File: config.mk
export PLATFORM = asap7
export DESIGN_NAME = alu_op_stage
export DESIGN_NICKNAME = d
export VERILOG_FILES = /design/src/rtl/alu_pkg.sv /design/src/rtl/alu_op_decode.sv /design/src/rtl/alu_op_stage.sv
export SDC_FILE = /design/constraint.sdc
export NUM_CORES = 1
export LEC_CHECK = 0
export BUFFER_PORTS_ARGS = -buffer_cell BUFx2_ASAP7_75t_R
export CORE_MARGIN = 2
export CORE_UTILIZATION = 52
export CORNER = WC
export DETAILED_ROUTE_END_ITERATION = 8
export PLACE_DENSITY = 0.83
export SLEW_MARGIN = 10
export SYNTH_ARGS = -nofsm -noshare
export SYNTH_HDL_FRONTEND = slang
export SYNTH_HIERARCHICAL = 1
export SYNTH_MINIMUM_KEEP_SIZE = 0
export SYNTH_SLANG_ARGS = --single-unit
File: constraint.sdc
# times in ps, capacitances in fF
create_clock -name clk_i -period 516 [get_ports clk_i]
set_clock_uncertainty 15 [all_clocks]
set_input_delay 51.6 -clock clk_i [delete_from_list [all_inputs] [get_ports clk_i]]
set_output_delay 51.6 -clock clk_i [all_outputs]
set_load 3 [all_outputs]
File: src/rtl/alu_pkg.sv
// Shared opcode encoding, error codes and stage state encoding for the ALU operand stage.
package alu_pkg;

    localparam int OPC_W = 5;

    localparam logic [OPC_W-1:0] OP_ADD  = 5'd0;
    localparam logic [OPC_W-1:0] OP_SUB  = 5'd1;
    localparam logic [OPC_W-1:0] OP_AND  = 5'd2;
    localparam logic [OPC_W-1:0] OP_OR   = 5'd3;
    localparam logic [OPC_W-1:0] OP_SHL  = 5'd4;
    localparam logic [OPC_W-1:0] OP_SHR  = 5'd5;
    localparam logic [OPC_W-1:0] OP_SHRA = 5'd6;
    localparam logic [OPC_W-1:0] OP_ROL  = 5'd7;
    localparam logic [OPC_W-1:0] OP_ROR  = 5'd8;
    localparam logic [OPC_W-1:0] OP_MUL  = 5'd9;
    localparam logic [OPC_W-1:0] OP_DIV  = 5'd10;
    localparam logic [OPC_W-1:0] OP_NEG  = 5'd11;
    localparam logic [OPC_W-1:0] OP_NOT  = 5'd12;

    localparam logic [1:0] ERR_OK      = 2'b00;
    localparam logic [1:0] ERR_ILLEGAL = 2'b01;
    localparam logic [1:0] ERR_DIV0    = 2'b10;
    localparam logic [1:0] ERR_WDOG    = 2'b11;

    typedef enum logic [1:0] {
        ST_IDLE = 2'd0,
        ST_EXEC = 2'd1,
        ST_WAIT = 2'd2,
        ST_OUT  = 2'd3
    } state_e;

    function automatic logic is_multi(input logic [OPC_W-1:0] op);
        return (op == OP_MUL) || (op == OP_DIV);
    endfunction

    function automatic logic is_shift(input logic [OPC_W-1:0] op);
        return (op == OP_SHL) || (op == OP_SHR) || (op == OP_SHRA) ||
               (op == OP_ROL) || (op == OP_ROR);
    endfunction

endpackage

File: src/rtl/alu_op_decode.sv
// Combinational opcode classification used when operands are latched.
module alu_op_decode
    import alu_pkg::*;
(
    input  logic [OPC_W-1:0] opcode_i,
    output logic             legal_o,
    output logic             multi_o,
    output logic             shift_o,
    output logic             unary_o
);

    // Opcodes are packed densely from ADD up to NOT; anything above is unused.
    assign legal_o = (opcode_i <= OP_NOT);
    assign multi_o = is_multi(opcode_i);
    assign shift_o = is_shift(opcode_i);
    assign unary_o = (opcode_i == OP_NEG) || (opcode_i == OP_NOT);

endmodule

File: src/rtl/alu_op_stage.sv
// Operand/result staging around the ALU: latches one op, sequences single- and
// multi-cycle execution, guards multi-cycle ops with a watchdog, holds the result.
//
//  state | meaning
//  IDLE  | ready for a new op (in_ready_o high)
//  EXEC  | operands presented; single-cycle result captured, or MUL/DIV started
//  WAIT  | waiting for alu_done_i, watchdog counting down
//  OUT   | result valid, held until out_ready_i
module alu_op_stage
    import alu_pkg::*;
#(
    parameter int DATA_W  = 32,
    parameter int SHAMT_W = 5,
    parameter int WDOG    = 40
) (
    input  logic              clk_i,
    input  logic              rst_ni,
    input  logic              in_valid_i,
    output logic              in_ready_o,
    input  logic [OPC_W-1:0]  opcode_i,
    input  logic [DATA_W-1:0] op_a_i,
    input  logic [DATA_W-1:0] op_b_i,
    output logic [DATA_W-1:0] alu_a_o,
    output logic [DATA_W-1:0] alu_b_o,
    output logic [OPC_W-1:0]  alu_op_o,
    output logic              alu_start_o,
    input  logic [DATA_W-1:0] alu_hi_i,
    input  logic [DATA_W-1:0] alu_lo_i,
    input  logic              alu_done_i,
    output logic              out_valid_o,
    input  logic              out_ready_i,
    output logic [DATA_W-1:0] z_hi_o,
    output logic [DATA_W-1:0] z_lo_o,
    output logic [1:0]        err_o
);

    localparam int CNT_W = $clog2(WDOG + 1);

    state_e              state_q;
    logic [DATA_W-1:0]   alu_a_q, alu_b_q, z_hi_q, z_lo_q;
    logic [OPC_W-1:0]    alu_op_q;
    logic                alu_start_q, out_valid_q;
    logic                legal_q, multi_q, div0_q;
    logic [1:0]          err_q;
    logic [CNT_W-1:0]    wdog_q;

    logic                dec_legal, dec_multi, dec_shift, dec_unary;
    logic [DATA_W-1:0]   alu_b_d;
    logic                div0_d;

    alu_op_decode u_decode (
        .opcode_i (opcode_i),
        .legal_o  (dec_legal),
        .multi_o  (dec_multi),
        .shift_o  (dec_shift),
        .unary_o  (dec_unary)
    );

    // Operand B normalisation: shifts keep only the amount field, unary ops see zero.
    always_comb begin
        alu_b_d = op_b_i;
        if (dec_shift) begin
            alu_b_d = {{(DATA_W-SHAMT_W){1'b0}}, op_b_i[SHAMT_W-1:0]};
        end else if (dec_unary) begin
            alu_b_d = '0;
        end
    end

    // Divide-by-zero is caught at latch time so the divider is never started.
    assign div0_d = (opcode_i == OP_DIV) && (op_b_i == '0);

    // Sequencing FSM with operand latch, watchdog and result registers.
    always_ff @(posedge clk_i or negedge rst_ni) begin
        if (!rst_ni) begin
            state_q     <= ST_IDLE;
            alu_a_q     <= '0;
            alu_b_q     <= '0;
            alu_op_q    <= '0;
            alu_start_q <= 1'b0;
            out_valid_q <= 1'b0;
            z_hi_q      <= '0;
            z_lo_q      <= '0;
            err_q       <= ERR_OK;
            legal_q     <= 1'b0;
            multi_q     <= 1'b0;
            div0_q      <= 1'b0;
            wdog_q      <= '0;
        end else begin
            unique case (state_q)
                ST_IDLE: begin
                    if (in_valid_i) begin
                        alu_a_q     <= op_a_i;
                        alu_b_q     <= alu_b_d;
                        alu_op_q    <= opcode_i;
                        legal_q     <= dec_legal;
                        multi_q     <= dec_multi;
                        div0_q      <= div0_d;
                        // Start pulse coincides with EXEC so the ALU sees stable operands.
                        alu_start_q <= dec_legal && dec_multi && !div0_d;
                        state_q     <= ST_EXEC;
                    end
                end
                ST_EXEC: begin
                    alu_start_q <= 1'b0;
                    if (!legal_q) begin
                        err_q       <= ERR_ILLEGAL;
                        z_hi_q      <= '0;
                        z_lo_q      <= '0;
                        out_valid_q <= 1'b1;
                        state_q     <= ST_OUT;
                    end else if (div0_q) begin
                        err_q       <= ERR_DIV0;
                        z_hi_q      <= '0;
                        z_lo_q      <= '0;
                        out_valid_q <= 1'b1;
                        state_q     <= ST_OUT;
                    end else if (multi_q) begin
                        wdog_q  <= CNT_W'(WDOG - 1);
                        state_q <= ST_WAIT;
                    end else begin
                        err_q       <= ERR_OK;
                        z_hi_q      <= '0;
                        z_lo_q      <= alu_lo_i;
                        out_valid_q <= 1'b1;
                        state_q     <= ST_OUT;
                    end
                end
                ST_WAIT: begin
                    if (alu_done_i) begin
                        err_q       <= ERR_OK;
                        z_hi_q      <= alu_hi_i;
                        z_lo_q      <= alu_lo_i;
                        out_valid_q <= 1'b1;
                        state_q     <= ST_OUT;
                    end else if (wdog_q == '0) begin
                        err_q       <= ERR_WDOG;
                        z_hi_q      <= '0;
                        z_lo_q      <= '0;
                        out_valid_q <= 1'b1;
                        state_q     <= ST_OUT;
                    end else begin
                        wdog_q <= wdog_q - CNT_W'(1);
                    end
                end
                ST_OUT: begin
                    if (out_ready_i) begin
                        out_valid_q <= 1'b0;
                        state_q     <= ST_IDLE;
                    end
                end
                default: state_q <= ST_IDLE;
            endcase
        end
    end

    assign in_ready_o  = (state_q == ST_IDLE);
    assign alu_a_o     = alu_a_q;
    assign alu_b_o     = alu_b_q;
    assign alu_op_o    = alu_op_q;
    assign alu_start_o = alu_start_q;
    assign out_valid_o = out_valid_q;
    assign z_hi_o      = z_hi_q;
    assign z_lo_o      = z_lo_q;
    assign err_o       = err_q;

endmodule
; Word-level counts from Yosys, hierarchy flattened
; Cells that the tools add are included.
; W data, S select, Z words.
[totals]
ff_bits = 148
latchBits = 0
mem_bits_rw = 0
rom_bits = 0
inputBits = 138
out_inout_bits = 138
wordCells = 99
n_memories = 0
[op_classes]
n_addsub = 1
n_mul = 0
div = 0
magnitude_cmp = 1
n_eq_ne = 21
n_shift = 0
mux = 41
bitwise = 0
n_reduce_logical = 22
[op_table]
columns = op, count
row1 = $mux W32, 11
row2 = $pmux W32 S2, 2
row3 = $logic_not A32 Y1, 1
row4 = $mux W6, 5
row5 = $eq A5 B4 Y1 const B, 5
row6 = $eq A5 B3 Y1 const B, 4
row7 = $mux W2, 8
row8 = $ne A2 B2 Y1 const B, 7
row9 = $pmux W6 S2, 1
row10 = $mux W1, 10
row11 = $pmux W2 S4, 1
row12 = $logic_not A6 Y1, 1
row13 = $logic_or A1 B1 Y1, 6
row14 = $reduce_and A3 Y1, 2
row15 = $reduce_and A6 Y1, 1
row16 = $sub A6 B1 Y6 const B, 1
row17 = $le A5 B4 Y1 const B, 1
row18 = $eq A2 B2 Y1 const B, 2
row19 = $ne A4 B4 Y1 const B, 1
row20 = $pmux W2 S2, 1
row21 = $reduce_and A2 Y1, 2
row22 = $reduce_and A4 Y1, 1
row23 = $reduce_bool A2 Y1, 2
row24 = $logic_and A1 B1 Y1, 3
row25 = 7 further kinds, 7

; Logic depth before layout (Yosys ltp)
; Gate-level depths: netlist of run 1.
[depth]
word_depth = 6
mapped_depth = 9
ltp_nobuf = 7

; Hierarchy
; Netlist of run 1, hierarchy kept.
[modules_own_cells]
columns = mod, instances, cells_per_inst, area_per_inst_um2, seq_area_each_um2
row1 = alu_op_stage, 1, 760, 105.443, 56.104
row2 = alu_op_decode, 1, 14, 1.473, 0.000

; Worst setup path before layout of run 1
; OpenSTA, ideal clock, no wires.
[synth_path]
path_type = register to register
from = reg legal_q
to = reg z_hi_q[5], in the netlist z_hi_o[5]
setup_time_ps = 33.0
arrival_ps = 398.8
t_required_ps = 468.0
slack_ps = 69.2
stages_incl_launch_ff = 9
n_path_buf = 4
period_less_slack_ps = 446.8
cell_sequence = DFFASRHQNx1 > OR2x2 > OA211x2 > BUFx2 > NOR3x2 > BUFx6f > BUFx12f > AO32x1 > BUFx3
[synth_between]
elab_chain_len = 2
elab_cells_between_ends = 4
cone_classes = eq/ne: 1 / mux: 2 / reduce/logical: 1
[synth_lines]
columns = item, line_no
row1 = start: declaration, alu_op_stage.sv:43  ; logic legal_q, multi_q, div0_q;
row2 = start signal: assignment, alu_op_stage.sv:95  ; legal_q <= dec_legal;
row3 = $ne A4 B4 Y1 (no source line) or $mux W32 (tied branches), --
row4 = $reduce_and A3 Y1 (no source line) or $pmux W32 S2 (tied branches), --
row5 = end signal: assignment, alu_op_stage.sv:131  ; z_hi_q <= alu_hi_i;
row6 = end: declaration, alu_op_stage.sv:40  ; logic [DATA_W-1:0] alu_a_q, alu_b_q, z_hi_q, z_lo_q;
; Parallel ways exist; a longest one is shown, timed or not.
; A chain may end at the register's enable or synchronous reset.

; Worst setup path in the final report of run 1
[layout_path]
from = reg wdog_q[3]
to = reg z_hi_q[16], in the netlist z_hi_o[16]
[layout_between]
elab_chain_len = 3
[layout_lines]
columns = item, line_no
row1 = start: declaration, alu_op_stage.sv:45  ; logic [CNT_W-1:0] wdog_q;
row2 = start signal: assignment, alu_op_stage.sv:118  ; wdog_q <= CNT_W'(WDOG - 1);
row3 = start signal: assignment, alu_op_stage.sv:142  ; wdog_q <= wdog_q - CNT_W'(1);
row4 = $logic_not A6 Y1, alu_op_stage.sv:135  ; end else if (wdog_q == '0) begin
row5 = $ne A3 B3 Y1 (no source line), --
row6 = $reduce_and A3 Y1 (no source line), --
; Every way passes these cells.

==> results of run 1 <==
[worst register-to-register path: cells and delay by family, from the launching register on]
kind | cells | stage delay, ps
AOI/OAI and AO/OA | 1 | 96
buffers and inverters | 2 | 93
DFF | 1 | 108
and+or+nand+nor | 3 | 175
[what timing repair did]
item,4_1_cts,5_1_grt
setup buffers,0,0
hold buffers,254,49
setup endpoints to repair,0,0
endpoints found under the hold margin,217,29
[sequential cells by signal, indices dropped and copies added (netlist names)]
register,cells
state_q,2
alu_start_o,1
err_o,2
out_valid_o,1
alu_op_o,5
z_hi_o,32
wdog_q,6
alu_a_o,32
legal_q,1
alu_b_o,32
z_lo_o,32
multi_q,1
div0_q,1
[power breakdown]
group	internal (mW)	switching, mW	leakage (nW)	total, mW
sequential	0.421	0.0516	325	0.473
combinational	0.314	0.415	1210	0.730
clock	0.139	0.114	102	0.253
total	0.874	0.581	1640	1.46
[metal layers]
metal / GRT usage [%] / vias to the layer above / part of all wire, %
M1: - / 3693 / -
M2: 22.6 / 5261 / 30
M3: 21.9 / 965 / 49
M4: 6.56 / 165 / 16
M5: 3.89 / 0 / 5.2
M6: 0 / 0 / 0
M7: 0 / - / 0
[cells in the mapped netlist, drive strengths merged]
cell type,count
OR2,4
AOI21,5
AND4,4
DFFASRHQN,148
BUF,86
AND2,41
AO32,34
XOR2,1
OR3,6
AO221,2
INV,186
OA211,4
AO211,1
OAI22,1
OR5,2
OA21,3
OA31,2
TIEHI,1
AO21,110
NOR3,3
AOI211,2
OAI21,37
AOI22,1
OR4,42
NOR2,7
NAND2,4
AND3,36
AND5,1
[per-stage QoR]
stage	hold slack (ps)	instances	setup slack, ps	cell area, sq um	util [%]
after global routing	1.29	1567	13.6	159	79.3
after CTS	-36.2	1518	40.3	155	77.5
final	5.33	1567	19.5	159	79.3
after global placement	61.5	1232	48.7	131	65.4
after floorplan	8.35	921	69.2	113	-
after detailed placement	63.1	1232	48.4	131	65.4
[final cells by class]
class | count | area [sq um] | share of cell area [%]
Inverter | 186 | 8.18 | 5.15
Tie cell | 148 | 6.47 | 4.08
Clock inverter | 11 | 1.52 | 0.956
Tap cell | 104 | 3.03 | 1.91
Multi-Input combinational cell | 353 | 35.3 | 22.2
Sequential cell | 148 | 56.1 | 35.4
Clock buffer | 21 | 4.10 | 2.58
Timing Repair Buffer | 596 | 44.0 | 27.7
[cell families (layout without fill, tap and decap cells)]
kind of cell / count (synthesis) / count (layout) / synth area share [%]
buffers and inverters: 272 / 814 / 14.5
XOR/XNOR: 1 / 1 / 0.164
AND/OR/NAND/NOR: 150 / 150 / 13.3
other: 1 / 148 / 0.0409
flip-flops: 148 / 148 / 52.5
AO/OA/AOI/OAI: 202 / 202 / 19.5
[placed cells by master, fill, tap and decap left out, types with 2 or more instances in the layout]
master,n
NAND2x1,4
BUFx3,3
INVx1,184
BUFx8,4
OAI21x1,37
AND3x1,36
OR4x1,42
OA211x2,4
BUFx10,17
AOI211x1,2
OR3x1,6
TIEHIx1,148
BUFx2,586
AND4x1,3
NOR3x1,2
OA31x2,2
OR5x1,2
INVx5,6
NOR2x1,7
AOI21x1,5
AO221x1,2
INVx3,3
AND2x2,41
AO32x1,34
OR2x2,4
DFFASRHQNx1,148
CKINVDCx5p33,2
OA21x2,3
BUFx6f,5
AO21x1,110
[path summary, 6_finish.rpt]
| kind | cells after the start | start | endpoint |
|---|---|---|---|
| hold reg to reg | 1 | wdog_q[2] | wdog_q[2] |
| hold / removal | 5 | rst_ni | err_o[0] |
| setup / recovery | 6 | wdog_q[3] | z_hi_o[16] |
| max in group asynchronous | 5 | rst_ni | alu_a_o[24] |
| setup reg to reg | 6 | wdog_q[3] | z_hi_o[16] |
| min in group clk_i | 5 | out_ready_i | state_q[1] |
==> flow_metrics.env, run 1 <==
export IMPL_critPathTopFamily="simple AND/OR/NAND/NOR gates"
export IMPL_grt_ovfl_total=0
export IMPL_slowest_stage="DFFASRHQNx1"
export IMPL_routed_wl_um=3360
export IMPL_crit_path_cell_trace="AND5x1, AND4x1, NOR3x2, BUFx6f, AO32x1, BUFx2"
export IMPL_status="finished clean"
export IMPL_peakVddDrop_mv=4.32
export IMPL_grt_max_degree=77
export IMPL_grt_pass1_wl_um=4910
export IMPL_timing_hold_violations_final=0
export IMPL_ys_warn_count=33
export IMPL_std_cell_rows=52
export IMPL_place_congestion=0.562
export IMPL_viasPerCell=6.44
export IMPL_finalCriticalPeriod_ps=497
export IMPL_diodes=0
export IMPL_cts_root_buf="BUFx4"
export IMPL_cp_max_fo=55
export IMPL_routedWlPerCell_um=2.14
export IMPL_worstPathRequired_ps=613
export IMPL_max_cap_viol_count=0
export IMPL_drc=0
export IMPL_dpl_hpwl_um=2000
export IMPL_wl_m4_um=533
export IMPL_yosysSeqAreaShare_pct=52.5
export IMPL_slew_viol_final=0
export IMPL_dieWidth_um=18.3
export IMPL_drtIter0Drc=340
export IMPL_clockBufferDepth=2
export IMPL_first_pass_iters=4
export IMPL_core_area_sq_um=200
export IMPL_cts_buffers=17
export IMPL_drive_gt1_share_pct=47.0
export IMPL_path_clk_slew_ps=24
export IMPL_dieHeight_um=18.3
export IMPL_end_kind="register"
export IMPL_period_share_pct=96.2
export IMPL_nNetsFinal=1588
export IMPL_ios=276
export IMPL_syn_cell_area_sq_um=107
export IMPL_setup_viol=0
export IMPL_cp_slowest_stage_delay_ps=108
export IMPL_synth_seq_cells=148
export IMPL_path_class="reg -> reg"
export IMPL_ys_top_cells_by_area="DFFASRHQNx1, AO21x1, INVx1, BUFx2, OAI21x1"
export IMPL_synth_cells=774
export IMPL_cts_tree="built"
export IMPL_wl_m3_um=1650
export IMPL_grt_pass1_vias=9139
export IMPL_vias=10100
export IMPL_clock_latency_ps=124
export IMPL_worst_slew_pin_slew_ps=209
export IMPL_finalPower_mw=1.46
export IMPL_power_per_cell_area_nw_per_um2=9180
export IMPL_syn_mean_instance_area_sq_um=0.138
export IMPL_fillCellCount=820
export IMPL_fin_tns_setup_ps=0
export IMPL_timing_fmax_ghz=2.01
export IMPL_start_kind="register"
export IMPL_dieArea_sq_um=336
export IMPL_p_leak_nw=1640
export IMPL_cts_sinks=148
export IMPL_start_util_pct=53.4
export IMPL_grt_use_total_pct=11.1
export IMPL_wl_m2_um=996
export IMPL_drtAntennaViolNets=0
export IMPL_path_buf_inv=2
export IMPL_relSlewSlack_pct=34.6
export IMPL_rsz0062_at_grt="false"
export IMPL_htreeDepth=4
export IMPL_hold_class="in -> async"
export IMPL_port_buffers=275
export IMPL_synth_top_area_share_pct=52.5
export IMPL_worst_r2r_setup_slack_ps=19
export IMPL_synth_top_area_cell="DFFASRHQNx1"
export IMPL_layout_area_overhead_vs_synth_pct=48.4
export IMPL_yosysUniqueCellTypes=35
export IMPL_crit_arrival_ps=594
Power figures use the tool's default switching activity.
==> run 2, diff against run 1 <==
- CORE_ASPECT_RATIO: default -> 0.8
==> run 2 against run 1 <==
Against the previous run: setup slack got worse by 1.9 ps; register-to-register slack lost 2 ps; global-route usage grew 0.090 points; maximum frequency fell by 0.38%; via count is 0.64% higher; total power fell by 2.2%; sequential cell count unchanged; worst hold slack better by 3.3 ps; largest cell class unchanged.
==> flow_metrics.env, run 2 (synthesis gave the netlist of run 1 again) <==
export IMPL_status="finished clean"
export IMPL_nNetsFinal=1589
export IMPL_rr_worst_depth=6
export IMPL_cts_hold_buf=252
export IMPL_p_leak_nw=1620
export IMPL_path_clk_slew_ps=23
export IMPL_use_m2_pct=23.0
export IMPL_layout_area_overhead_vs_synth_pct=47.2
export IMPL_dieHeight_um=16.8
export IMPL_grt_use_total_pct=11.2
export IMPL_dieWidth_um=20.0
export IMPL_routedWlPerCell_um=2.15
export IMPL_routed_wl_um=3330
export IMPL_relSlewSlack_pct=38.3
export IMPL_fin_tns_setup_ps=0
export IMPL_std_cell_rows=46
export IMPL_drtAntennaViolNets=0
export IMPL_worstPathRequired_ps=613
export IMPL_dieArea_sq_um=337
export IMPL_dpl_hpwl_um=2040
export IMPL_fin_ws_ps=17.6
export IMPL_peakVddDrop_mv=5.43
export IMPL_hold_end="state_q[1]"
export IMPL_clock_latency_ps=121
export IMPL_place_congestion=0.572
export IMPL_drtIter0Drc=505
export IMPL_htreeDepth=4
export IMPL_drive_gt1_share_pct=46.9
export IMPL_grt_pass1_vias=9208
export IMPL_grt_util_m4_pct=6.99
export IMPL_end_kind="register"
export IMPL_path_class="reg -> reg"
export IMPL_cts_root_buf="BUFx4"
export IMPL_max_cap_viol_count=0
export IMPL_start_util_pct=54.0
export IMPL_period_share_pct=96.6
export IMPL_fillCellCount=826
export IMPL_diodes=0
export IMPL_min_delay_start="out_ready_i"
export IMPL_rsz0062_at_grt="false"
export IMPL_final_cell_mix="BUFx2, INVx1, DFFASRHQNx1, TIEHIx1, AO21x1"
export IMPL_cts_sinks=148
export IMPL_grt_ovfl_total=0
export IMPL_port_buffers=275
export IMPL_cp_max_fo=45
export IMPL_ios=276
export IMPL_worst_r2r_setup_slack_ps=18
export IMPL_vias=10100
export IMPL_drc=0
export IMPL_timing_hold_violations_final=0
export IMPL_worst_slew_pin_slew_ps=198
export IMPL_power_per_cell_area_nw_per_um2=9050
export IMPL_core_area_sq_um=198
export IMPL_cts_buffers=17
export IMPL_slowest_stage="DFFASRHQNx1"
export IMPL_r2r_start="wdog_q[3]"
export IMPL_r2r_end="z_hi_o[16]"
export IMPL_timing_fmax_ghz=2.01
export IMPL_slew_viol_final=0
export IMPL_viasPerCell=6.54
export IMPL_hold_class="in -> reg"
export IMPL_crit_arrival_ps=596
export IMPL_cp_slowest_stage_delay_ps=110
export IMPL_grt_pass1_wl_um=4920
export IMPL_finalCriticalPeriod_ps=498
export IMPL_cts_setup_buffers=0
export IMPL_place_ws_ps=64.1
export IMPL_final_common_cell="BUFx2"
export IMPL_finalPower_mw=1.42
export IMPL_first_pass_iters=6
export IMPL_whs_path_depth=5
export IMPL_clockBufferDepth=2
export IMPL_grt_max_degree=76
export IMPL_crit_path_cell_trace="AND5x1, AND4x1, NOR3x2, BUFx6f, AO32x1, BUFx2"
export IMPL_cts_tree="built"
export IMPL_busiest_layer="M2"
export IMPL_setup_viol=0
export IMPL_start_kind="register"
export IMPL_grtUsagem3_pct=21.7
-- run 2: changes by cell type in the layout (fill, tap and decap cells not counted), sizes merged --
cell / before / now
CKINVDC: 2 / 0
INV: 195 / 197
BUF: 617 / 615
-- run 2: critical path: cells and delay by family (launching register included) --
family                 cells  cell delay (ps)
AOI/OAI and AO/OA          1               68
DFF                        1              110
buffers and inverters      2               91
and+or+nand+nor            3              194
-- run 2: how the worst max path moves through the flow --
stage                     startpoint          to
after floorplan              legal_q   z_hi_o[5]
after global placement     wdog_q[3]   z_lo_o[6]
after detailed placement   wdog_q[3]   z_lo_o[8]
after CTS                  wdog_q[3]   z_hi_o[9]
after global routing       wdog_q[3]  z_hi_o[16]
final                      wdog_q[3]  z_hi_o[16]
-- run 2: power breakdown --
group / switching [mW] / internal [mW]
registers: 0.0497 / 0.421
logic: 0.416 / 0.309
clock network: 0.106 / 0.121
-- run 2: per-stage QoR --
step	hold slack (ps)	util (%)	cell area, sq um	instances
floorplan	8.35	-	113	921
global placement	63.2	66.0	131	1220
finish	8.63	79.5	157	1553
global route	2.04	79.5	157	1553
CTS	-35.0	77.6	154	1501
detailed placement	63.7	66.0	131	1220
-- run 2: cell type report --
type / count / area, sq um / share of cell area (%)
Tie cell: 148 / 6.47 / 4.11
Tap cell: 92 / 2.68 / 1.70
Clock buffer: 18 / 3.54 / 2.25
Multi-Input combinational cell: 353 / 35.3 / 22.4
Clock inverter: 11 / 1.01 / 0.639
Sequential cell: 148 / 56.1 / 35.6
Inverter: 186 / 8.18 / 5.20
Timing Repair Buffer: 597 / 44.1 / 28.0
-- run 2: metal layers --
metal | routed length (um) | share of wire [%] | vias to the layer above
M7 | 0 | 0 | -
M6 | 0 | 0 | 0
M5 | 191 | 5.7 | 0
M4 | 623 | 19 | 191
M3 | 1560 | 47 | 1059
M2 | 962 | 29 | 5207
M1 | - | - | 3692
